This design was run with modified .lib files in place of the original ASAP7 PDK's. Gate delays, capacitances and power were changed (see the excerpt below), so these are not the results of the original ASAP7. The PDK's .lef, .gds and wire RC files are unchanged.

===== src/rtl/uart_rx_param.sv =====
// uart_rx_param: parametrised UART receiver.
//   The serial line is first passed through a synchroniser. A baud counter then
//   samples each bit at its centre. The word, together with its framing and
//   parity flags, is presented on a valid/ready interface.
// Ports:
//   clk        - single clock, rising edge
//   rst        - synchronous reset, active-high
//   rx_in      - asynchronous serial input, idle high
//   rx_data    - received word, held stable while rx_valid=1
//   rx_valid   - rx_data/frame_err/parity_err are valid
//   rx_ready   - consumer accepts the word when rx_valid && rx_ready
//   frame_err  - a stop bit was sampled low (qualified by rx_valid)
//   parity_err - parity mismatch (qualified by rx_valid, 0 when PARITY=0)
//   overrun    - sticky: a completed frame was dropped while a word was held
//   busy       - receiver is not idle
module uart_rx_param #(
  parameter int DATA_BITS    = 8,
  parameter int CLKS_PER_BIT = 16,
  parameter int PARITY       = 0,
  parameter int STOP_BITS    = 1,
  parameter int SYNC_STAGES  = 2
) (
  input  logic                 clk,
  input  logic                 rst,
  input  logic                 rx_in,
  output logic [DATA_BITS-1:0] rx_data,
  output logic                 rx_valid,
  input  logic                 rx_ready,
  output logic                 frame_err,
  output logic                 parity_err,
  output logic                 overrun,
  output logic                 busy
);

  localparam int CNT_W = $clog2(CLKS_PER_BIT);
  localparam logic [CNT_W-1:0] CNT_ZERO  = CNT_W'(0);
  localparam logic [CNT_W-1:0] CNT_ONE   = CNT_W'(1);
  localparam logic [CNT_W-1:0] CNT_MID   = CNT_W'((CLKS_PER_BIT - 1) / 2);
  localparam logic [CNT_W-1:0] CNT_LAST  = CNT_W'(CLKS_PER_BIT - 1);
  localparam logic [3:0]       DATA_LAST = 4'(DATA_BITS - 1);
  localparam logic [3:0]       STOP_LAST = 4'(STOP_BITS - 1);

  typedef enum logic [2:0] {
    ST_IDLE   = 3'd0,
    ST_START  = 3'd1,
    ST_DATA   = 3'd2,
    ST_PARITY = 3'd3,
    ST_STOP   = 3'd4,
    ST_BREAK  = 3'd5
  } state_t;

  // Returns 1 when the received parity bit does not match the data.
  function automatic logic parity_bad(input logic [DATA_BITS-1:0] data,
                                      input logic                 pbit);
    logic x;
    x = ^{data, pbit};
    if (PARITY == 1) begin
      parity_bad = ~x;
    end else if (PARITY == 2) begin
      parity_bad = x;
    end else begin
      parity_bad = 1'b0;
    end
  endfunction

  logic [SYNC_STAGES-1:0] sync_r;
  logic                   rx_s;
  state_t                 state_r, state_next_s;
  logic [CNT_W-1:0]       cnt_r, cnt_next_s;
  logic [3:0]             bit_r, bit_next_s;
  logic [DATA_BITS-1:0]   shift_r;
  logic                   ferr_r, perr_r, complete_r;
  logic                   mid_s, last_s, frame_bad_s, accept_s;
  logic                   start_s, shift_en_s, par_en_s, stop_en_s, done_s;

  assign rx_s        = sync_r[SYNC_STAGES-1];
  assign mid_s       = (cnt_r == CNT_MID);
  assign last_s      = (cnt_r == CNT_LAST);
  // The stop error includes the sample being taken this cycle.
  assign frame_bad_s = ferr_r | ~rx_s;
  assign accept_s    = rx_valid & rx_ready;

  // Synchroniser chain, preset to the idle level.
  always_ff @(posedge clk) begin
    if (rst) begin
      sync_r <= {SYNC_STAGES{1'b1}};
    end else begin
      sync_r <= {sync_r[SYNC_STAGES-2:0], rx_in};
    end
  end

  // FSM state register.
  always_ff @(posedge clk) begin
    if (rst) begin
      state_r <= ST_IDLE;
    end else begin
      state_r <= state_next_s;
    end
  end

  // FSM next-state logic.
  always_comb begin
    state_next_s = state_r;
    case (state_r)
      ST_IDLE: begin
        if (rx_s == 1'b0) state_next_s = ST_START;
        else              state_next_s = ST_IDLE;
      end
      ST_START: begin
        if (mid_s && rx_s)  state_next_s = ST_IDLE;   // glitch, not a start bit
        else if (mid_s)     state_next_s = ST_DATA;
        else                state_next_s = ST_START;
      end
      ST_DATA: begin
        if (last_s && (bit_r == DATA_LAST)) begin
          state_next_s = (PARITY != 0) ? ST_PARITY : ST_STOP;
        end else begin
          state_next_s = ST_DATA;
        end
      end
      ST_PARITY: begin
        if (last_s) state_next_s = ST_STOP;
        else        state_next_s = ST_PARITY;
      end
      ST_STOP: begin
        // Leave right after the last stop sample so a back-to-back start is seen.
        if (last_s && (bit_r == STOP_LAST)) begin
          if (frame_bad_s && (shift_r == {DATA_BITS{1'b0}})) state_next_s = ST_BREAK;
          else                                                state_next_s = ST_IDLE;
        end else begin
          state_next_s = ST_STOP;
        end
      end
      ST_BREAK: begin
        if (rx_s) state_next_s = ST_IDLE;
        else      state_next_s = ST_BREAK;
      end
      default: state_next_s = ST_IDLE;
    endcase
  end

  // FSM outputs: baud/bit counter updates and datapath strobes.
  always_comb begin
    cnt_next_s = cnt_r + CNT_ONE;
    bit_next_s = bit_r;
    start_s    = 1'b0;
    shift_en_s = 1'b0;
    par_en_s   = 1'b0;
    stop_en_s  = 1'b0;
    done_s     = 1'b0;
    case (state_r)
      ST_IDLE: begin
        cnt_next_s = CNT_ZERO;
        bit_next_s = 4'd0;
        start_s    = ~rx_s;
      end
      ST_START: begin
        // After the mid-start sample, every later sample is one full bit later.
        if (mid_s) cnt_next_s = CNT_ZERO;
        else       cnt_next_s = cnt_r + CNT_ONE;
        bit_next_s = 4'd0;
      end
      ST_DATA: begin
        if (last_s) begin
          cnt_next_s = CNT_ZERO;
          shift_en_s = 1'b1;
          if (bit_r == DATA_LAST) bit_next_s = 4'd0;
          else                    bit_next_s = bit_r + 4'd1;
        end else begin
          cnt_next_s = cnt_r + CNT_ONE;
        end
      end
      ST_PARITY: begin
        if (last_s) begin
          cnt_next_s = CNT_ZERO;
          par_en_s   = 1'b1;
        end else begin
          cnt_next_s = cnt_r + CNT_ONE;
        end
      end
      ST_STOP: begin
        if (last_s) begin
          cnt_next_s = CNT_ZERO;
          stop_en_s  = 1'b1;
          if (bit_r == STOP_LAST) begin
            done_s     = 1'b1;
            bit_next_s = 4'd0;
          end else begin
            bit_next_s = bit_r + 4'd1;
          end
        end else begin
          cnt_next_s = cnt_r + CNT_ONE;
        end
      end
      ST_BREAK: begin
        cnt_next_s = CNT_ZERO;
        bit_next_s = 4'd0;
      end
      default: begin
        cnt_next_s = CNT_ZERO;
        bit_next_s = 4'd0;
      end
    endcase
  end

  // Frame datapath: counters, shift register, per-frame error accumulation.
  always_ff @(posedge clk) begin
    if (rst) begin
      cnt_r      <= CNT_ZERO;
      bit_r      <= 4'd0;
      shift_r    <= {DATA_BITS{1'b0}};
      ferr_r     <= 1'b0;
      perr_r     <= 1'b0;
      complete_r <= 1'b0;
      busy       <= 1'b0;
    end else begin
      cnt_r      <= cnt_next_s;
      bit_r      <= bit_next_s;
      complete_r <= done_s;
      busy       <= (state_next_s != ST_IDLE);
      if (shift_en_s) shift_r <= {rx_s, shift_r[DATA_BITS-1:1]};
      // Flags are cleared at the next start, after the completion cycle has used them.
      if (start_s) begin
        ferr_r <= 1'b0;
        perr_r <= 1'b0;
      end else begin
        if (stop_en_s) ferr_r <= frame_bad_s;
        if (par_en_s)  perr_r <= parity_bad(shift_r, rx_s);
      end
    end
  end

  // Holding register, valid/ready handshake and overrun tracking.
  always_ff @(posedge clk) begin
    if (rst) begin
      rx_data    <= {DATA_BITS{1'b0}};
      rx_valid   <= 1'b0;
      frame_err  <= 1'b0;
      parity_err <= 1'b0;
      overrun    <= 1'b0;
    end else begin
      if (complete_r && (!rx_valid || accept_s)) begin
        rx_data    <= shift_r;
        frame_err  <= ferr_r;
        parity_err <= perr_r;
        rx_valid   <= 1'b1;
      end else if (accept_s) begin
        rx_valid   <= 1'b0;
      end
      if (complete_r && rx_valid && !rx_ready) overrun <= 1'b1;
      else if (accept_s)                       overrun <= 1'b0;
    end
  end

endmodule


===== config.mk =====
export PLATFORM = asap7
export DESIGN_NAME = uart_rx_param
export DESIGN_NICKNAME = d
export VERILOG_FILES = /design/src/rtl/uart_rx_param.sv
export SDC_FILE = /design/constraint.sdc
export NUM_CORES = 1
export LEC_CHECK = 0
export BC_NLDM_LIB_FILES = /design/modified/asap7sc7p5t_AO_RVT_FF_nldm_211120.lib /design/modified/asap7sc7p5t_INVBUF_RVT_FF_nldm_220122.lib /design/modified/asap7sc7p5t_OA_RVT_FF_nldm_211120.lib /design/modified/asap7sc7p5t_SIMPLE_RVT_FF_nldm_211120.lib /design/modified/asap7sc7p5t_SEQ_RVT_FF_nldm_220123.lib
export BUFFER_PORTS_ARGS = -buffer_cell BUFx2_ASAP7_75t_R
export CAP_MARGIN = 15
export CORE_ASPECT_RATIO = 1.75
export CORE_MARGIN = 1
export CORE_UTILIZATION = 55
export CORNER = BC
export DETAILED_ROUTE_END_ITERATION = 6
export PLACE_DENSITY = 0.76
export SLEW_MARGIN = 10
export SYNTH_ARGS = -nofsm -noshare
export SYNTH_HDL_FRONTEND = slang
export SYNTH_SLANG_ARGS = --single-unit

===== constraint.sdc =====
# times in ps, capacitances in fF
create_clock -name clk -period 930 [get_ports clk]
set_input_delay 46.5 -clock clk [delete_from_list [all_inputs] [get_ports clk]]
set_output_delay 46.5 -clock clk [all_outputs]
set_load 2 [all_outputs]

===== asap7_excerpts/config.mk =====
# Some lines of asap7/config.mk
# The design's config.mk overrides what is set with ?=.
export DONT_USE_CELLS          = *x1p*_ASAP7* *xp*_ASAP7*
export DONT_USE_CELLS          += SDF* ICG*
export IO_PLACER_H             ?= M4
export IO_PLACER_V             ?= M5
export PLACE_DENSITY ?= 0.60
export MIN_ROUTING_LAYER       ?= M2
export MIN_CLK_ROUTING_LAYER   ?= M4
export MAX_ROUTING_LAYER       ?= M7

===== asap7_excerpts/tech.lef =====
# Some lines of asap7/lef/asap7_tech_1x_201209.lef
LAYER M1
  TYPE ROUTING ;
  DIRECTION VERTICAL ;
  PITCH 0.036 ;
  WIDTH 0.018 ;
END M1
LAYER M2
  TYPE ROUTING ;
  DIRECTION HORIZONTAL ;
  WIDTH 0.018 ;
  PITCH 0.045 0.036 ;
END M2
LAYER M3
  TYPE ROUTING ;
  DIRECTION VERTICAL ;
  PITCH 0.036 ;
  WIDTH 0.018 ;
END M3
LAYER M4
  TYPE ROUTING ;
  DIRECTION HORIZONTAL ;
  PITCH 0.048 ;
  WIDTH 0.024 ;
END M4
LAYER M5
  TYPE ROUTING ;
  DIRECTION VERTICAL ;
  PITCH 0.048 ;
  WIDTH 0.024 ;
END M5
LAYER M6
  TYPE ROUTING ;
  DIRECTION HORIZONTAL ;
  PITCH 0.064 ;
  WIDTH 0.032 ;
END M6
LAYER M7
  TYPE ROUTING ;
  DIRECTION VERTICAL ;
  PITCH 0.064 ;
  WIDTH 0.032 ;
  TYPE ROUTING ;
  DIRECTION VERTICAL ;
END M7
# Some lines of asap7/lef/asap7sc7p5t_28_R_1x_220121a.lef
SITE asap7sc7p5t
  CLASS CORE ;
  SIZE 0.054 BY 0.270 ;
END asap7sc7p5t

===== asap7_excerpts/setRC.tcl =====
# Some lines of asap7/setRC.tcl
# Resistance in kohm and capacitance in fF, per um of wire. Final timing uses extracted values instead.
set_layer_rc -layer M2 -resistance 4.62311E-02 -capacitance 1.84542E-01
set_layer_rc -layer M3 -resistance 3.63251E-02 -capacitance 1.53955E-01
set_layer_rc -layer M4 -resistance 2.03083E-02 -capacitance 1.89434E-01
set_layer_rc -layer M5 -resistance 1.93005E-02 -capacitance 1.71593E-01
set_layer_rc -layer M6 -resistance 1.18619E-02 -capacitance 1.76146E-01
set_layer_rc -layer M7 -resistance 1.25311E-02 -capacitance 1.47030E-01
set_wire_rc -signal -resistance 3.23151E-02 -capacitance 1.73323E-01
set_wire_rc -clock -resistance 5.13971E-02 -capacitance 1.44549E-01

===== asap7_excerpts/modified/cells.lib =====
/* modified .lib (not the original values) */
/* Excerpt of the modified library that the flow read. It holds, for a selection of cell families,
   the type with the most instances after synthesis of run 1. It also covers part of the worst setup
   path after layout of run 1. Delay tables are given for some arcs of that path, cut to the rows
   and columns near its slews and loads. The other tables are samples, cut to their first index
   points. Units and nominal conditions, the same in each file, are given once. Everything else is
   left out. */
/* /design/modified/asap7sc7p5t_AO_RVT_FF_nldm_211120.lib (modified) */
library (asap7sc7p5t_AO_RVT_FF_nldm_211120) {
  delay_model : table_lookup;
  capacitive_load_unit (1,ff);
  leakage_power_unit : "1pW";
  time_unit : "1ps";
  voltage_unit : "1V";
  nom_voltage : 0.77;
  lu_table_template (delay_template_7x7_x1) {
    variable_1 : input_net_transition;
    variable_2 : total_output_net_capacitance;
  }
  cell (AOI21x1_ASAP7_75t_R) {
    area : 0.11664;
    leakage_power () {
      value : 121.997;
    }
    pin (Y) {
      direction : output;
      function : "(!A1 * !B) + (!A2 * !B)";
      timing () {
        related_pin : "A1";
        timing_sense : negative_unate;
        timing_type : combinational;
        cell_rise (delay_template_7x7_x1) {
          index_1 ("5, 10, 20");
          index_2 ("0.36, 0.72");
          values ( \
            "6.68432, 7.84489", \
            "7.73735, 9.02756", \
            "9.17808, 10.6637" \
          );
        }
      }
    }
    pin (A1) {
      direction : input;
      capacitance : 1.22739;
      rise_capacitance : 1.21105;
      fall_capacitance : 1.22739;
    }
    pin (A2) {
      direction : input;
      capacitance : 1.07887;
      rise_capacitance : 1.07795;
      fall_capacitance : 1.07887;
    }
    pin (B) {
      direction : input;
      capacitance : 1.2292;
      rise_capacitance : 1.2292;
      fall_capacitance : 1.22674;
    }
  }
}
/* /design/modified/asap7sc7p5t_INVBUF_RVT_FF_nldm_220122.lib (modified) */
library (asap7sc7p5t_INVBUF_RVT_FF_nldm_211120) {
  lu_table_template (delay_template_7x7_x1) {
    variable_1 : input_net_transition;
    variable_2 : total_output_net_capacitance;
  }
  cell (BUFx2_ASAP7_75t_R) {
    area : 0.0729;
    leakage_power () {
      value : 180.915;
    }
    pin (Y) {
      direction : output;
      function : "A";
      timing () {
        related_pin : "A";
        timing_sense : positive_unate;
        timing_type : combinational;
        cell_rise (delay_template_7x7_x1) {
          index_1 ("5, 10");
          index_2 ("1.44, 2.88");
          values ( \
            "17.3246, 20.4468", \
            "19.4062, 22.5206" \
          );
        }
      }
    }
    pin (A) {
      direction : input;
      capacitance : 0.617435;
      rise_capacitance : 0.617435;
      fall_capacitance : 0.617075;
    }
  }
  cell (INVx1_ASAP7_75t_R) {
    area : 0.04374;
    leakage_power () {
      value : 42.7272;
    }
    pin (Y) {
      direction : output;
      function : "!A";
      timing () {
        related_pin : "A";
        timing_sense : negative_unate;
        timing_type : combinational;
        cell_rise (delay_template_7x7_x1) {
          index_1 ("5, 10, 20");
          index_2 ("0.72, 1.44");
          values ( \
            "5.35398, 7.38976", \
            "6.87759, 9.12331", \
            "9.03379, 12.0168" \
          );
        }
      }
    }
    pin (A) {
      direction : input;
      capacitance : 0.731576;
      rise_capacitance : 0.731535;
      fall_capacitance : 0.731576;
    }
  }
}
/* /design/modified/asap7sc7p5t_OA_RVT_FF_nldm_211120.lib (modified) */
library (asap7sc7p5t_OA_RVT_FF_nldm_211120) {
  lu_table_template (delay_template_7x7_x1) {
    variable_1 : input_net_transition;
    variable_2 : total_output_net_capacitance;
  }
  power_lut_template (power_template_7x7_x1) {
    variable_1 : input_transition_time;
    variable_2 : total_output_net_capacitance;
  }
  cell (OA211x2_ASAP7_75t_R) {
    area : 0.11664;
    leakage_power () {
      value : 199.963;
    }
    pin (Y) {
      direction : output;
      function : "(A1 * B * C) + (A2 * B * C)";
      timing () {
        related_pin : "A1";
        timing_sense : positive_unate;
        timing_type : combinational;
        cell_rise (delay_template_7x7_x1) {
          index_1 ("5, 10, 20");
          index_2 ("1.44, 2.88, 5.76");
          values ( \
            "27.1026, 31.1409, 37.8106", \
            "29.0902, 32.9945, 39.6963", \
            "32.9169, 36.916, 43.5926" \
          );
        }
      }
      internal_power () {
        related_pin : "C";
        when : "(!A1 * A2 * B)";
        rise_power (power_template_7x7_x1) {
          index_1 ("5, 10");
          index_2 ("1.44, 2.88, 5.76");
          values ( \
            "0.200753, 0.206001, 0.214079", \
            "0.198891, 0.203962, 0.212109" \
          );
        }
      }
    }
    pin (A1) {
      direction : input;
      capacitance : 0.411286;
      rise_capacitance : 0.407846;
      fall_capacitance : 0.411286;
    }
    pin (A2) {
      direction : input;
      capacitance : 0.433518;
      rise_capacitance : 0.433251;
      fall_capacitance : 0.433518;
    }
    pin (B) {
      direction : input;
      capacitance : 0.332133;
      rise_capacitance : 0.332133;
      fall_capacitance : 0.327021;
    }
    pin (C) {
      direction : input;
      capacitance : 0.339918;
      rise_capacitance : 0.339918;
      fall_capacitance : 0.333748;
    }
  }
}
/* /design/modified/asap7sc7p5t_SIMPLE_RVT_FF_nldm_211120.lib (modified) */
library (asap7sc7p5t_SIMPLE_RVT_FF_nldm_250407) {
  lu_table_template (delay_template_7x7) {
    variable_1 : input_net_transition;
    variable_2 : total_output_net_capacitance;
  }
  power_lut_template (power_template_7x7) {
    variable_1 : input_transition_time;
    variable_2 : total_output_net_capacitance;
  }
  cell (AND2x2_ASAP7_75t_R) {
    area : 0.08748;
    cell_leakage_power : 118.806;
    leakage_power () {
      value : 118.806;
    }
    pin (Y) {
      direction : output;
      function : "(A * B)";
      timing () {
        related_pin : "B";
        timing_sense : positive_unate;
        timing_type : combinational;
        cell_fall (delay_template_7x7) {
          index_1 ("10, 20");
          index_2 ("1.44, 2.88");
          values ( \
            "24.603, 28.1475", \
            "29.656, 33.1764" \
          );
        }
      }
    }
    pin (A) {
      direction : input;
      capacitance : 0.605114;
      rise_capacitance : 0.605114;
      fall_capacitance : 0.593033;
    }
    pin (B) {
      direction : input;
      capacitance : 0.617402;
      rise_capacitance : 0.616469;
      fall_capacitance : 0.617402;
    }
  }
  cell (NAND2x1_ASAP7_75t_R) {
    area : 0.08748;
    cell_leakage_power : 152.618;
    leakage_power () {
      value : 152.618;
    }
    pin (Y) {
      direction : output;
      function : "(!A) + (!B)";
      timing () {
        related_pin : "A";
        timing_sense : negative_unate;
        timing_type : combinational;
        cell_rise (delay_template_7x7) {
          index_1 ("80, 160");
          index_2 ("1.44, 2.88, 5.76");
          values ( \
            "32.0006, 40.3885, 53.8996", \
            "44.7448, 55.7876, 73.4718" \
          );
        }
      }
      internal_power () {
        related_pin : "B";
        rise_power (power_template_7x7) {
          index_1 ("5, 10");
          index_2 ("0.72, 1.44, 2.88");
          values ( \
            "0.173525, 0.189719, 0.204536", \
            "0.158265, 0.172315, 0.188657" \
          );
        }
      }
    }
    pin (A) {
      direction : input;
      capacitance : 0.895553;
      rise_capacitance : 0.895553;
      fall_capacitance : 0.867607;
    }
    pin (B) {
      direction : input;
      capacitance : 0.896856;
      rise_capacitance : 0.89552;
      fall_capacitance : 0.896856;
    }
  }
  cell (NOR2x1_ASAP7_75t_R) {
    area : 0.08748;
    cell_leakage_power : 90.3696;
    leakage_power () {
      value : 90.3696;
    }
    pin (Y) {
      direction : output;
      function : "(!A * !B)";
      timing () {
        related_pin : "B";
        timing_sense : negative_unate;
        timing_type : combinational;
        cell_fall (delay_template_7x7) {
          index_1 ("40, 80");
          index_2 ("2.88, 5.76, 11.52");
          values ( \
            "35.6132, 50.8263, 75.4369", \
            "46.0283, 66.1831, 96.9351" \
          );
        }
      }
    }
    pin (A) {
      direction : input;
      capacitance : 0.904235;
      rise_capacitance : 0.873783;
      fall_capacitance : 0.904235;
    }
    pin (B) {
      direction : input;
      capacitance : 0.916478;
      rise_capacitance : 0.916478;
      fall_capacitance : 0.914851;
    }
  }
  cell (OR3x1_ASAP7_75t_R) {
    area : 0.08748;
    cell_leakage_power : 180.561;
    leakage_power () {
      value : 180.561;
    }
    pin (Y) {
      direction : output;
      function : "(A) + (B) + (C)";
    }
    pin (A) {
      direction : input;
      capacitance : 0.562178;
      rise_capacitance : 0.562178;
      fall_capacitance : 0.561122;
    }
    pin (B) {
      direction : input;
      capacitance : 0.527341;
      rise_capacitance : 0.517256;
      fall_capacitance : 0.527341;
    }
    pin (C) {
      direction : input;
      capacitance : 0.55579;
      rise_capacitance : 0.54452;
      fall_capacitance : 0.55579;
    }
  }
  cell (OR4x2_ASAP7_75t_R) {
    area : 0.11664;
    pin (Y) {
      direction : output;
      function : "(A) + (B) + (C) + (D)";
      timing () {
        related_pin : "B";
        timing_sense : positive_unate;
        timing_type : combinational;
        cell_fall (delay_template_7x7) {
          index_1 ("10, 20, 40");
          index_2 ("1.44, 2.88");
          values ( \
            "48.0884, 53.2005", \
            "51.3917, 56.4931", \
            "58.3083, 63.429" \
          );
        }
      }
    }
    pin (A) {
      direction : input;
      capacitance : 0.56498;
      rise_capacitance : 0.56498;
      fall_capacitance : 0.563992;
    }
    pin (B) {
      direction : input;
      capacitance : 0.528014;
      rise_capacitance : 0.517955;
      fall_capacitance : 0.528014;
    }
    pin (C) {
      direction : input;
      capacitance : 0.526047;
      rise_capacitance : 0.515559;
      fall_capacitance : 0.526047;
    }
    pin (D) {
      direction : input;
      capacitance : 0.541555;
      rise_capacitance : 0.529771;
      fall_capacitance : 0.541555;
    }
  }
  cell (TIELOx1_ASAP7_75t_R) {
    area : 0.04374;
    cell_leakage_power : 3.64806;
    leakage_power () {
      value : 3.64806;
    }
    pin (L) {
      direction : output;
      function : "0";
    }
  }
  cell (XOR2x2_ASAP7_75t_R) {
    area : 0.16038;
    cell_leakage_power : 421.112;
    leakage_power () {
      value : 421.112;
    }
    pin (Y) {
      direction : output;
      function : "(A * !B) + (!A * B)";
      timing () {
        related_pin : "A";
        timing_sense : non_unate;
        timing_type : combinational;
        cell_rise (delay_template_7x7) {
          index_1 ("5, 10, 20");
          index_2 ("1.44, 2.88, 5.76");
          values ( \
            "37.3187, 41.4953, 48.6052", \
            "39.6893, 43.8726, 50.981", \
            "43.812, 47.9988, 55.1116" \
          );
        }
      }
    }
    pin (A) {
      direction : input;
      capacitance : 0.995826;
      rise_capacitance : 0.918719;
      fall_capacitance : 0.995826;
    }
    pin (B) {
      direction : input;
      capacitance : 1.08174;
      rise_capacitance : 1.08174;
      fall_capacitance : 1.0752;
    }
  }
}
/* /design/modified/asap7sc7p5t_SEQ_RVT_FF_nldm_220123.lib (modified) */
library (asap7sc7p5t_SEQ_RVT_FF_nldm_220123) {
  lu_table_template (delay_template_7x7) {
    variable_1 : input_net_transition;
    variable_2 : total_output_net_capacitance;
  }
  power_lut_template (passive_power_template_7x1) {
    variable_1 : input_transition_time;
  }
  cell (DFFHQNx1_ASAP7_75t_R) {
    area : 0.2916;
    leakage_power () {
      value : 221.526;
    }
    pin (QN) {
      direction : output;
      function : "IQN";
      timing () {
        related_pin : "CLK";
        timing_sense : non_unate;
        timing_type : rising_edge;
        cell_fall (delay_template_7x7) {
          index_1 ("20, 40, 80");
          index_2 ("2.88, 5.76, 11.52");
          values ( \
            "82.9069, 98.9469, 125.723", \
            "90.0019, 106.042, 132.798", \
            "99.3609, 115.415, 142.142" \
          );
        }
      }
    }
    pin (CLK) {
      direction : input;
      capacitance : 0.401948;
      rise_capacitance : 0.398436;
      fall_capacitance : 0.401948;
      internal_power () {
        when : "(!D * !QN)";
        fall_power (passive_power_template_7x1) {
          index_1 ("5, 10");
          values ( \
            "0.576651, 0.571996" \
          );
        }
      }
    }
    pin (D) {
      direction : input;
      capacitance : 0.478439;
      rise_capacitance : 0.478439;
      fall_capacitance : 0.476827;
    }
    ff (IQN,IQNN) {
      clocked_on : "CLK";
      next_state : "!D";
    }
  }
}

(results with the modified .lib)
Use of the excerpt's cells after synthesis of run 1 --
Cells by type:
- DFFHQNx1 | number 35, area 10.206 um2
- INVx1 | number 29, area 1.268 um2
- OA211x2 | number 22, area 2.566 um2
- NAND2x1 | number 21, area 1.837 um2
- BUFx2 | number 20, area 1.458 um2
- AND2x2 | number 10, area 0.875 um2
- NOR2x1 | number 6, area 0.525 um2
- OR3x1 | number 5, area 0.437 um2
- AOI21x1 | number 3, area 0.350 um2
- XOR2x2 | number 2, area 0.321 um2
- OR4x2 | number 1, area 0.117 um2
- TIELOx1 | number 1, area 0.044 um2
- other types (19) | number 51, area 5.876 um2
- all cells | number 206, area 25.880 um2

Cell delays on the worst setup path of the routed design of run 1 --
Loads are pin plus wire capacitance. Wire resistance can move a delay away from a plain table lookup.
Start of the path: path kind reg-to-reg, clock arrival at the launching flip-flop 50.3 ps
Arcs:
- DFFHQNx1 | pins CLK -> QN, edges rise -> fall, wire delay to the input 0.0 ps, slew at the input 26.6 ps, fanout 13, load 9.71 fF, cell delay 119.2 ps, arrival at the output 169.6 ps
- NAND2x1 | pins A -> Y, edges fall -> rise, wire delay to the input 0.7 ps, slew at the input 108.0 ps, fanout 3, load 2.39 fF, cell delay 42.6 ps, arrival at the output 212.8 ps
- NOR2x1 | pins B -> Y, edges rise -> fall, wire delay to the input 0.2 ps, slew at the input 46.7 ps, fanout 7, load 4.88 fF, cell delay 48.3 ps, arrival at the output 261.3 ps
- AND2x2 | pins A -> Y, edges fall -> fall, wire delay to the input 0.4 ps, slew at the input 87.5 ps, fanout 1, load 0.59 fF, cell delay 50.6 ps, arrival at the output 312.2 ps
- OR4x2 | pins B -> Y, edges fall -> fall, wire delay to the input 0.0 ps, slew at the input 12.7 ps, fanout 2, load 1.61 fF, cell delay 49.5 ps, arrival at the output 361.8 ps
- AND2x2 | pins B -> Y, edges fall -> fall, wire delay to the input 0.1 ps, slew at the input 19.1 ps, fanout 1, load 0.58 fF, cell delay 27.1 ps, arrival at the output 389.0 ps
At the end point: arrival time 389.1 ps, data required time 980.8 ps, slack 591.7 ps

(results with the modified .lib)
==> summary.txt, run 1 <==
STA
  • Final Hold Viols: 0
  • Clock skew: between 3 and 4 ps
  • Min Tclk post-route: around 340 ps
  • Period utilization: a little over a third
  • Max_slew headroom: approximately 52%
  • RSZ-0062 raised after global routing: false
  • Slew Limit Fails: 0
  • Max Clock Freq: slightly below 3 GHz
  • Actual slew at the worst max-slew pin: about 150 ps
  • Final setup vio count: 0
  • Post-route setup TNS: 0 ps

CTS
  • Root Driver: BUFx2
  • Clock Path Buffers: 2
  • CTS tree: done
  • TritonCTS Buffers: 5
  • Worst-skew pair later-pin latency: roughly 51 ps
  • Clock sinks: 35
  • Post-CTS sizing: 0
  • CTS clock-pin slew for the worst setup and hold paths: ~27 ps
  • H-tree levels: 2

Yosys
  • Async set-reset flop share out of synthesis: 0%
  • Synth cell types: 31
  • Sequential share of the synthesized area: 39.4%
  • Post-Syn Area: approximately 26 um2
  • Yosys reg bits: 35
  • Post-Syn Instances: 206
  • Syn_area_per_cell: 0.126 um2
  • Primary FF master, synth: DFFHQNx1
  • Synth warn: 1
  • Synth Net Count: 210

Setup path
  • Worst path required time: between 900 and 1000 ps
  • Crit. Startpoint: state_r[0]$_SDFF_PP0_
  • FF-to-FF path depth: 5
  • R2R Path End: state_r[2]$_SDFF_PP0_
  • Crit Reg-Reg Startpoint: state_r[0]$_SDFF_PP0_
  • Critical path launch point type: flop
  • Worst reg2reg setup slack: approximately 590 ps
  • Crit path arrival time: just under 400 ps
  • Crit path max fanout: 13
  • CP Class: flop to flop
  • Crit. End Element: flop

Hold path
  • Hold_sp: rx_ready
  • Hold endpoint: overrun$_SDFFE_PP0P_
  • Hold crit path type: primary input to flop
  • Hold path depth: 2

Power and ir drop
  • Worst vdd ir: 1.10 mV
  • Reg power frac: a little under three fifths
  • Design Power: 79.3 uW
  • Clk network pwr share: 39.2%
  • Combinational Power Share: ~3.7%
  • Cell internal pwr: between 60 and 70 uW
  • Psw: between 15 and 20 uW
  • Switching Fraction: 22.6%
  • Pwr dens: between 2000 and 3000 mW/mm2
  • Static leakage: 30.1 nW

Floorplan
  • Die height: 11.1 um
  • Core Box Area: about 46 um2
  • Initial core utilization: a little under three fifths
  • Row count: 33
  • Top-Level Pins: 17
  • Die outline area: ~80 um2
  • Die W: between 7 and 8 um

Routing
  • Post-DRT Antenna Nets: 0
  • Initial DRC Count: 62
  • Routed wire per std cell: approximately 1.6 um
  • Vias: ~1600
  • Pre-antenna DRT Iters: 4
  • Detailed-route DRC error count: 0
  • Avg Vias per Cell: around 6.0
  • WL final: roughly 420 um

Placement
  • Half-perimeter wire length after placement: around 310 um
  • Placed instance area: around 26 um2
  • GP Congestion: ~0.51
  • Port Buf Inserts: 15

Layout
  • Design area: ~27 um2
  • Antenna cells: 0
  • Filler Cells Inserted: 262
  • Layout Nets: 205
  • Final Util: around three fifths
  • Ratio of cells with drive above 1 in the final layout: 37.1%
  • Area growth, synth to finish: 4.84%

Global routing
  • First-pass GRT wire length: a little under 700 um
  • Total GRT Usage: 6.67%
  • GR Overflow Total: 0
  • Vias in the first global route: 1625
  • Largest net degree at the start of global routing: 31

Status
  • Outcome: complete, no violations

Flow run
  • Max-cap violations: 0
[power by group through the flow]
stage	logic [mW]	clock network [mW]	registers [mW]
2_1_floorplan	0.00256	0	0.0469
3_3_place_gp	0.00278	0	0.0471
3_5_place_dp	0.00282	0	0.0472
4_1_cts	0.00293	0.0316	0.0453
5_1_grt	0.00308	0.0330	0.0454
6_report	0.00290	0.0311	0.0453
[worst max path at each step]
stage,end,cells after the start
after floorplan,shift_r[6]$_SDFFE_PP0P_,7
after global placement,state_r[2]$_SDFF_PP0_,5
after global routing,state_r[2]$_SDFF_PP0_,5
final,state_r[2]$_SDFF_PP0_,5
after CTS,state_r[2]$_SDFF_PP0_,5
after detailed placement,state_r[2]$_SDFF_PP0_,5
[layer usage]
| layer | wire length, um | track usage, % | vias to the layer above |
|---|---|---|---|
| M1 | - | - | 664 |
| M2 | 142 | 11.5 | 864 |
| M3 | 242 | 15.6 | 65 |
| M4 | 17 | 1.60 | 25 |
| M5 | 16 | 3.13 | 0 |
| M6 | 0 | 0 | 0 |
| M7 | 0 | 0 | - |
[per-stage QoR]
stage / hold slack [ps] / worst slack, ps / std cells
floorplan: 34.3 / 615 / 206
global placement: 52.5 / 597 / 259
detailed placement: 51.9 / 586 / 259
CTS: 0.427 / 594 / 268
global route: 1.99 / 582 / 268
finish: 1.63 / 592 / 268
[what timing repair did]
action                    CTS  global route
hold endpoints to repair    1             0
hold buffers                1             0
setup buffers               0             0
[critical path, cell delays in order, from the launching register on]
cell	delay (ps)
DFFHQNx1	119
NAND2x1	43
NOR2x1	48
AND2x2	51
OR4x2	50
AND2x2	27
[layout by cell type, fill, tap and decap left out, types with 5 or more instances in the layout]
master,instances
NAND2x1,21
BUFx2,22
DFFHQNx1,35
OR3x1,5
OA21x2,10
AND4x1,7
AND2x2,10
INVx1,29
NOR2x1,6
OA211x2,22
[Yosys cell counts, types with 2 or more instances]
library cell,instances,area (um2)
AND2x2,10,0.875
AND3x1,4,0.350
AND4x1,7,0.714
AO21x1,2,0.175
AOI21x1,3,0.350
BUFx2,20,1.46
BUFx3,2,0.175
BUFx6f,6,0.875
DFFHQNx1,35,10.2
INVx1,29,1.27
NAND2x1,21,1.84
NOR2x1,6,0.525
OA211x2,22,2.57
OA21x2,10,1.02
OAI21x1,4,0.467
OR2x2,2,0.175
OR3x1,5,0.437
OR4x1,4,0.408
XOR2x2,2,0.321
[sequential cells by signal, summed over array words and instances, names as in the netlist]
name,cells
bit_r,4
busy,1
cnt_r,4
complete_r,1
ferr_r,1
frame_err,1
overrun,1
rx_data,8
rx_valid,1
shift_r,8
state_r,3
sync_r,2
[area by class of cell]
class                   count  area [um2]  area share, %
clock buffers               8       0.671           2.47
inverters                  29        1.27           4.67
multi-input cells         113        11.9           43.7
flip-flops and latches     35        10.2           37.6
well taps                  66        1.92           7.09
tie cells                   1      0.0437          0.161
repair buffers             16        1.17           4.30
[cell families after synthesis]
family	Yosys count	synth area share, %
flip-flops	35	39.4
buffers and inverters	57	14.6
other	1	0.169
AND/OR/NAND/NOR	64	23.3
XOR/XNOR	2	1.24
AO/OA/AOI/OAI	47	21.3
Note: power is estimated with default switching activity, not from simulation.
==> inputs of run 2 (changes only) <==
--- a/config.mk
+++ b/config.mk
@@ -10,10 +10,10 @@
 export CAP_MARGIN = 15
 export CORE_ASPECT_RATIO = 1.75
 export CORE_MARGIN = 1
-export CORE_UTILIZATION = 55
+export CORE_UTILIZATION = 53
 export CORNER = BC
 export DETAILED_ROUTE_END_ITERATION = 6
-export PLACE_DENSITY = 0.76
+export PLACE_DENSITY = 0.77
 export SLEW_MARGIN = 10
 export SYNTH_ARGS = -nofsm -noshare
 export SYNTH_HDL_FRONTEND = slang
==> constraint.sdc (replaced) <==
# times in ps, capacitances in fF
create_clock -name clk -period 270 [get_ports clk]
set_input_delay 13.5 -clock clk [delete_from_list [all_inputs] [get_ports clk]]
set_output_delay 13.5 -clock clk [all_outputs]
set_load 2 [all_outputs]
(results with the modified .lib)
==> run 2 against run 1 <==
The flow now finishes with violations (setup timing). Wire length rose by 15%. Final area rose by 14%. Via count rose by 12%.
==> summary.txt, run 2 (synthesized netlist as in run 1, its figures left out) <==
Routing
  • M4 WL: 24 um (+41%)
  • WL final: 480 um (+15%)
  • Wl on M2: 152 um (+7.0%)
  • Uppermost layer routed: M5
  • Avg Vias per Cell: 5.86 (-2.9%)
  • Wire length on M3: 281 um (+16%)
  • Routed wire per std cell: 1.55 um (-0.40%)
  • Detailed-route DRC error count: 0 (unchanged)
  • Vias: 1812 (+12%)
  • Initial DRC Count: 20 (-68%)
  • Post-DRT Antenna Nets: 0 (unchanged)
  • Pre-antenna DRT Iters: 3 (-1)

Status
  • Failing checks: setup timing
  • Outcome: finished with violations

Floorplan
  • Die outline area: 81.9 um2 (+2.9%)
  • Die height: 11.2 um (+1.5%)
  • Row count: 33 (unchanged)
  • Top-Level Pins: 17 (unchanged)
  • Initial core utilization: 55.5% (-1.2 points)
  • Core Box Area: 46.7 um2 (+2.1%)
  • Die W: 7.28 um (+1.4%)

Placement
  • Placed instance area: 29.0 um2 (+9.8%)
  • GP Congestion: 0.509 (+0.37%)
  • Port Buf Inserts: 15 (unchanged)
  • Half-perimeter wire length after placement: 347 um (+11%)

STA
  • Final worst slack: -5.85 ps (-598 ps)
  • Post-route setup TNS: -26.3 ps (-26.3 ps)
  • WHS: 2.34 ps (+0.718 ps)
  • Final setup vio count: 7 (+7)
  • RSZ-0062 raised after global routing: true
  • Max_slew headroom: 63.2% (+11 points)
  • Actual slew at the worst max-slew pin: 118 ps (-34.6 ps)
  • Period utilization: 102% (+66 points)
  • Clock skew: 4.62 ps (+1.09 ps)
  • Slew Limit Fails: 0 (unchanged)
  • Min Tclk post-route: 276 ps (-62.5 ps)
  • Max Clock Freq: 3.63 GHz (+23%)
  • Final Hold Viols: 0 (unchanged)

Layout
  • Area of the multi-input gates: 12.1 um2 (+2.0%)
  • Register area: 10.2 um2 (unchanged)
  • Commonest non-fill, non-tap cells in the layout: DFFHQNx1, BUFx3, INVx1, BUFx2, OA211x2
  • Area growth, synth to finish: 19.1%
  • Most common cell after layout, fill and taps aside: DFFHQNx1
  • Antenna cells: 0 (unchanged)
  • Final Util: 66.0% (+6.7 points)
  • Top flop regs: rx_data (8), shift_r (8)
  • Filler Cells Inserted: 225 (-14%)
  • Layout Nets: 246 (+20%)
  • Ratio of cells with drive above 1 in the final layout: 48.1% (+11 points)
  • Design area: 30.8 um2 (+14%)

CTS
  • TritonCTS Buffers: 5 (unchanged)
  • Clock Path Buffers: 2 (unchanged)
  • Worst-skew pair later-pin latency: 52 ps (about the same)
  • Root Driver: BUFx2
  • CTS tree: done
  • Clock sinks: 35 (unchanged)
  • H-tree levels: 2 (unchanged)
  • CTS clock-pin slew for the worst setup and hold paths: 26 ps (about the same)

Power and ir drop
  • Pwr dens: 9060 mW/mm2 (+210%)
  • Static leakage: 41.2 nW (+37%)
  • Worst vdd ir: 5.17 mV (+370%)

Hold path
  • Hold path depth: 4 (+2)
  • Hold crit path type: primary input to flop
  • Hold_sp: rx_ready
  • Hold endpoint: overrun$_SDFFE_PP0P_

Setup path
  • R2R Path End: shift_r[2]$_SDFFE_PP0P_
  • Worst path required time: 307 ps (-674 ps)
  • CP Class: flop to flop
  • Crit path max fanout: 5 (-8)
  • Crit Reg-Reg Startpoint: cnt_r[0]$_SDFF_PP0_
  • Crit. End Element: flop
  • Critical path launch point type: flop
  • Crit path arrival time: 312 ps (-77 ps)
  • FF-to-FF path depth: 4 (-1)
  • Worst reg2reg setup slack: -6 ps (-598 ps)

Global routing
  • Largest net degree at the start of global routing: 31 (unchanged)
  • GR Overflow Total: 0 (unchanged)
  • Total GRT Usage: 7.62% (+0.95 points)
  • Vias in the first global route: 1845 (+14%)
  • First-pass GRT wire length: 786 um (+15%)

Flow run
  • Max-cap violations: 0 (unchanged)
[run 2: worst max path at each step]
stage / start / end / slack (ps)
after floorplan: cnt_r[3]$_SDFF_PP0_ / shift_r[6]$_SDFFE_PP0P_ / -41
after global placement: cnt_r[1]$_SDFF_PP0_ / shift_r[6]$_SDFFE_PP0P_ / -6
after detailed placement: cnt_r[2]$_SDFF_PP0_ / shift_r[0]$_SDFFE_PP0P_ / -11
after CTS: cnt_r[0]$_SDFF_PP0_ / shift_r[7]$_SDFFE_PP0P_ / -3
after global routing: cnt_r[1]$_SDFF_PP0_ / shift_r[4]$_SDFFE_PP0P_ / -10
final: cnt_r[0]$_SDFF_PP0_ / shift_r[2]$_SDFFE_PP0P_ / -6
[run 2: layout make-up]
class | count | share of cell area [%]
multi-input combinational | 114 | 39.2
sequential | 35 | 33.1
timing repair buffer | 56 | 15.0
tap | 66 | 6.24
inverter | 29 | 4.12
clock buffer | 8 | 2.18
tie | 1 | 0.142
[run 2: metrics by stage]
step / std cells / power [mW] / setup slack (ps)
2_1_floorplan: 206 / 0.170 / -41.4
5_1_grt: 309 / 0.285 / -9.51
4_1_cts: 306 / 0.278 / -2.74
6_report: 309 / 0.279 / -5.85
3_5_place_dp: 288 / 0.173 / -11.4
3_3_place_gp: 288 / 0.173 / -5.74
[run 2: where the power goes]
group	leakage (nW)	total, mW	internal [mW]	switching, mW
Clock	0.950	0.109	0.0527	0.0568
Sequential	8.40	0.155	0.154	0.000911
Combinational	31.9	0.0144	0.00697	0.00744
[run 2: per-layer routing]
metal  vias up  track usage [%]
M1         749                -
M2         965             13.0
M3          77             18.4
M4          21             1.84
M5           0             3.15
M6           0                0
M7           -                0
[run 2: repair_timing]
| action | CTS | global route |
|---|---|---|
| cloned | 1 | 0 |
| resized for setup | 2 | 2 |
| setup buffers | 1 | 3 |
| hold buffers | 8 | 0 |
| setup endpoints to repair | 8 | 10 |
| pin swaps | 3 | 5 |
| hold endpoints to repair | 3 | 0 |
[run 2: worst max-delay path: stages (launching register included)]
cell	delay [ps]
DFFHQNx1	80
OR4x1	63
OR4x2	72
NAND2x1	18
OA211x2	29
==> inputs of run 3 (changes only) <==
--- a/config.mk
+++ b/config.mk
@@ -10,10 +10,10 @@
 export CAP_MARGIN = 15
 export CORE_ASPECT_RATIO = 1.75
 export CORE_MARGIN = 1
-export CORE_UTILIZATION = 53
+export CORE_UTILIZATION = 45
 export CORNER = BC
 export DETAILED_ROUTE_END_ITERATION = 6
-export PLACE_DENSITY = 0.77
+export PLACE_DENSITY = 0.67
 export SLEW_MARGIN = 10
 export SYNTH_ARGS = -nofsm -noshare
 export SYNTH_HDL_FRONTEND = slang
(results with the modified .lib)
==> run 3 against run 2 <==
The flow now finishes without violations. Final area up 2.4%. Clock skew grew 0.18 ps. Register-to-register slack improved by 7 ps. Highest routed layer unchanged. Via count shrank 2.1%. Sequential power about the same. Non-clock buffer count grew 5. Critical path depth is 1 higher. Largest power group unchanged. Critical endpoint is now busy$_SDFF_PP0_. Sequential share of layout area shrank 0.78 points. Core utilization decreased by 8.8 points.
==> summary.txt, run 3 (synthesized netlist as in run 1, its figures left out) <==
STA
  • Min Tclk post-route: 269 ps (-6.88 ps)
  • Clock skew: 4.80 ps (+0.182 ps)
  • Slew Limit Fails: 0 (unchanged)
  • Final Hold Viols: 0 (unchanged)
  • Post-route setup TNS: 0 ps (+26.3 ps)
  • Max Clock Freq: 3.72 GHz (+2.6%)
  • Max_slew headroom: 63.5% (+0.29 points)
  • Actual slew at the worst max-slew pin: 117 ps (-0.929 ps)
  • Final setup vio count: 0 (-7)
  • Period utilization: 99.6% (-2.5 points)
  • RSZ-0062 raised after global routing: true
  • WHS: 6.99 ps (+4.65 ps)

Power and ir drop
  • Pwr dens: 9830 mW/mm2 (+8.5%)
  • Static leakage: 43.1 nW (+4.4%)
  • Worst vdd ir: 4.55 mV (-12%)
  • Design Power: 310 uW (+11%)

Placement
  • Port Buf Inserts: 15 (unchanged)
  • GP Congestion: 0.517 (+1.4%)
  • Half-perimeter wire length after placement: 343 um (-1.2%)

Global routing
  • Largest net degree at the start of global routing: 31 (unchanged)
  • GR Overflow Total: 0 (unchanged)
  • Total GRT Usage: 6.44% (-1.2 points)
  • First-pass GRT wire length: 754 um (-4.1%)
  • Vias in the first global route: 1775 (-3.8%)

CTS
  • Clock sinks: 35 (unchanged)
  • CTS tree: done
  • TritonCTS Buffers: 5 (unchanged)
  • H-tree levels: 2 (unchanged)
  • Worst-skew pair later-pin latency: 53 ps (about the same)
  • CTS clock-pin slew for the worst setup and hold paths: 29 ps (+3 ps)
  • Clock Path Buffers: 2 (unchanged)
  • Root Driver: BUFx2

Floorplan
  • Row count: 36 (+9.1%)
  • Core Box Area: 55.1 um2 (+18%)
  • Top-Level Pins: 17 (unchanged)
  • Die outline area: 93.0 um2 (+14%)
  • Die height: 12.0 um (+7.0%)
  • Die W: 7.73 um (+6.2%)
  • Initial core utilization: 47.0% (-8.5 points)

Layout
  • Commonest non-fill, non-tap cells in the layout: BUFx3, DFFHQNx1, BUFx2
  • Most common cell after layout, fill and taps aside: BUFx3
  • Ratio of cells with drive above 1 in the final layout: 49.4% (+1.2 points)
  • Top flop regs: rx_data (8), shift_r (8)
  • Area growth, synth to finish: 22.0%
  • Layout Nets: 250 (+1.6%)
  • Area of the multi-input gates: 11.9 um2 (-1.4%)
  • Antenna cells: 0 (unchanged)
  • Register area: 10.2 um2 (unchanged)
  • Filler Cells Inserted: 317 (+41%)

Routing
  • Vias: 1774 (-2.1%)
  • Detailed-route DRC error count: 0 (unchanged)
  • Initial DRC Count: 17 (-15%)
  • Avg Vias per Cell: 5.56 (-5.2%)
  • Pre-antenna DRT Iters: 2 (-1)
  • Routed wire per std cell: 1.44 um (-7.2%)
  • WL final: 460 um (-4.2%)
  • Post-DRT Antenna Nets: 0 (unchanged)

Status
  • Outcome: complete, no violations

Flow run
  • Max-cap violations: 0 (unchanged)

Setup path
  • Worst reg2reg setup slack: 1 ps (+7 ps)
  • Worst path required time: 311 ps (+4 ps)
  • CP Class: flop to flop
  • Crit. End Element: flop
  • Crit path max fanout: 4 (-1)
  • Crit path arrival time: 310 ps (-2 ps)
  • Critical path launch point type: flop

Hold path
  • Hold crit path type: primary input to flop
run 3: layout make-up:
| cell class | instances | share of cell area, % |
|---|---|---|
| Sequential cell | 35 | 32.3 |
| Timing Repair Buffer | 61 | 16.2 |
| Tie cell | 1 | 0.139 |
| Tap cell | 72 | 6.65 |
| Inverter | 29 | 4.06 |
| Clock buffer | 8 | 2.86 |
| Multi-Input combinational cell | 113 | 37.7 |
run 3: repair_timing:
action / in CTS / in global routing
cloned: 0 / 0
setup buffers: 1 / 4
hold endpoints to repair: 4 / 0
setup endpoints to repair: 6 / 14
pin swaps: 3 / 7
gates resized for setup: 0 / 1
hold buffers: 8 / 0
run 3: final timing paths:
path                    startpoint                    to  depth (start not counted)
max          state_r[2]$_SDFF_PP0_       busy$_SDFF_PP0_                          5
min                          rx_in  sync_r[0]$_SDFF_PP1_                          4
max reg2reg  state_r[2]$_SDFF_PP0_       busy$_SDFF_PP0_                          5
min reg2reg   sync_r[0]$_SDFF_PP1_  sync_r[1]$_SDFF_PP1_                          1
run 3: through the flow:
stage	instance area (um2)	instances	worst slack (ps)	utilization, %
6_report	31.6	319	1.03	57.3
4_1_cts	31.2	315	0.137	56.6
5_1_grt	31.6	319	-3.95	57.3
3_3_place_gp	29.6	298	-3.50	53.8
2_1_floorplan	26.0	206	-41.4	-
3_5_place_dp	29.6	298	-3.34	53.8
run 3: layer usage:
layer	wire, um	track usage, %	vias to the layer above
M6	0	0	0
M7	0	0	-
M4	17	1.98	20
M1	-	-	754
M5	17	3.09	0
M2	154	10.4	956
M3	269	15.2	44
run 3: power by group:
| part | leakage (nW) | switching (mW) | total, mW | internal, mW |
|---|---|---|---|---|
| Sequential | 8.40 | 0.000823 | 0.155 | 0.154 |
| Clock | 1.49 | 0.0579 | 0.140 | 0.0817 |
| Combinational | 33.2 | 0.00766 | 0.0155 | 0.00776 |
| Total | 43.1 | 0.0664 | 0.310 | 0.244 |
run 3: critical path, stage by stage (launching register included):
cell	delay (ps)
DFFHQNx1	92
BUFx3	35
OR4x1	41
OA211x2	45
OAI21x1	12
OA31x2	31
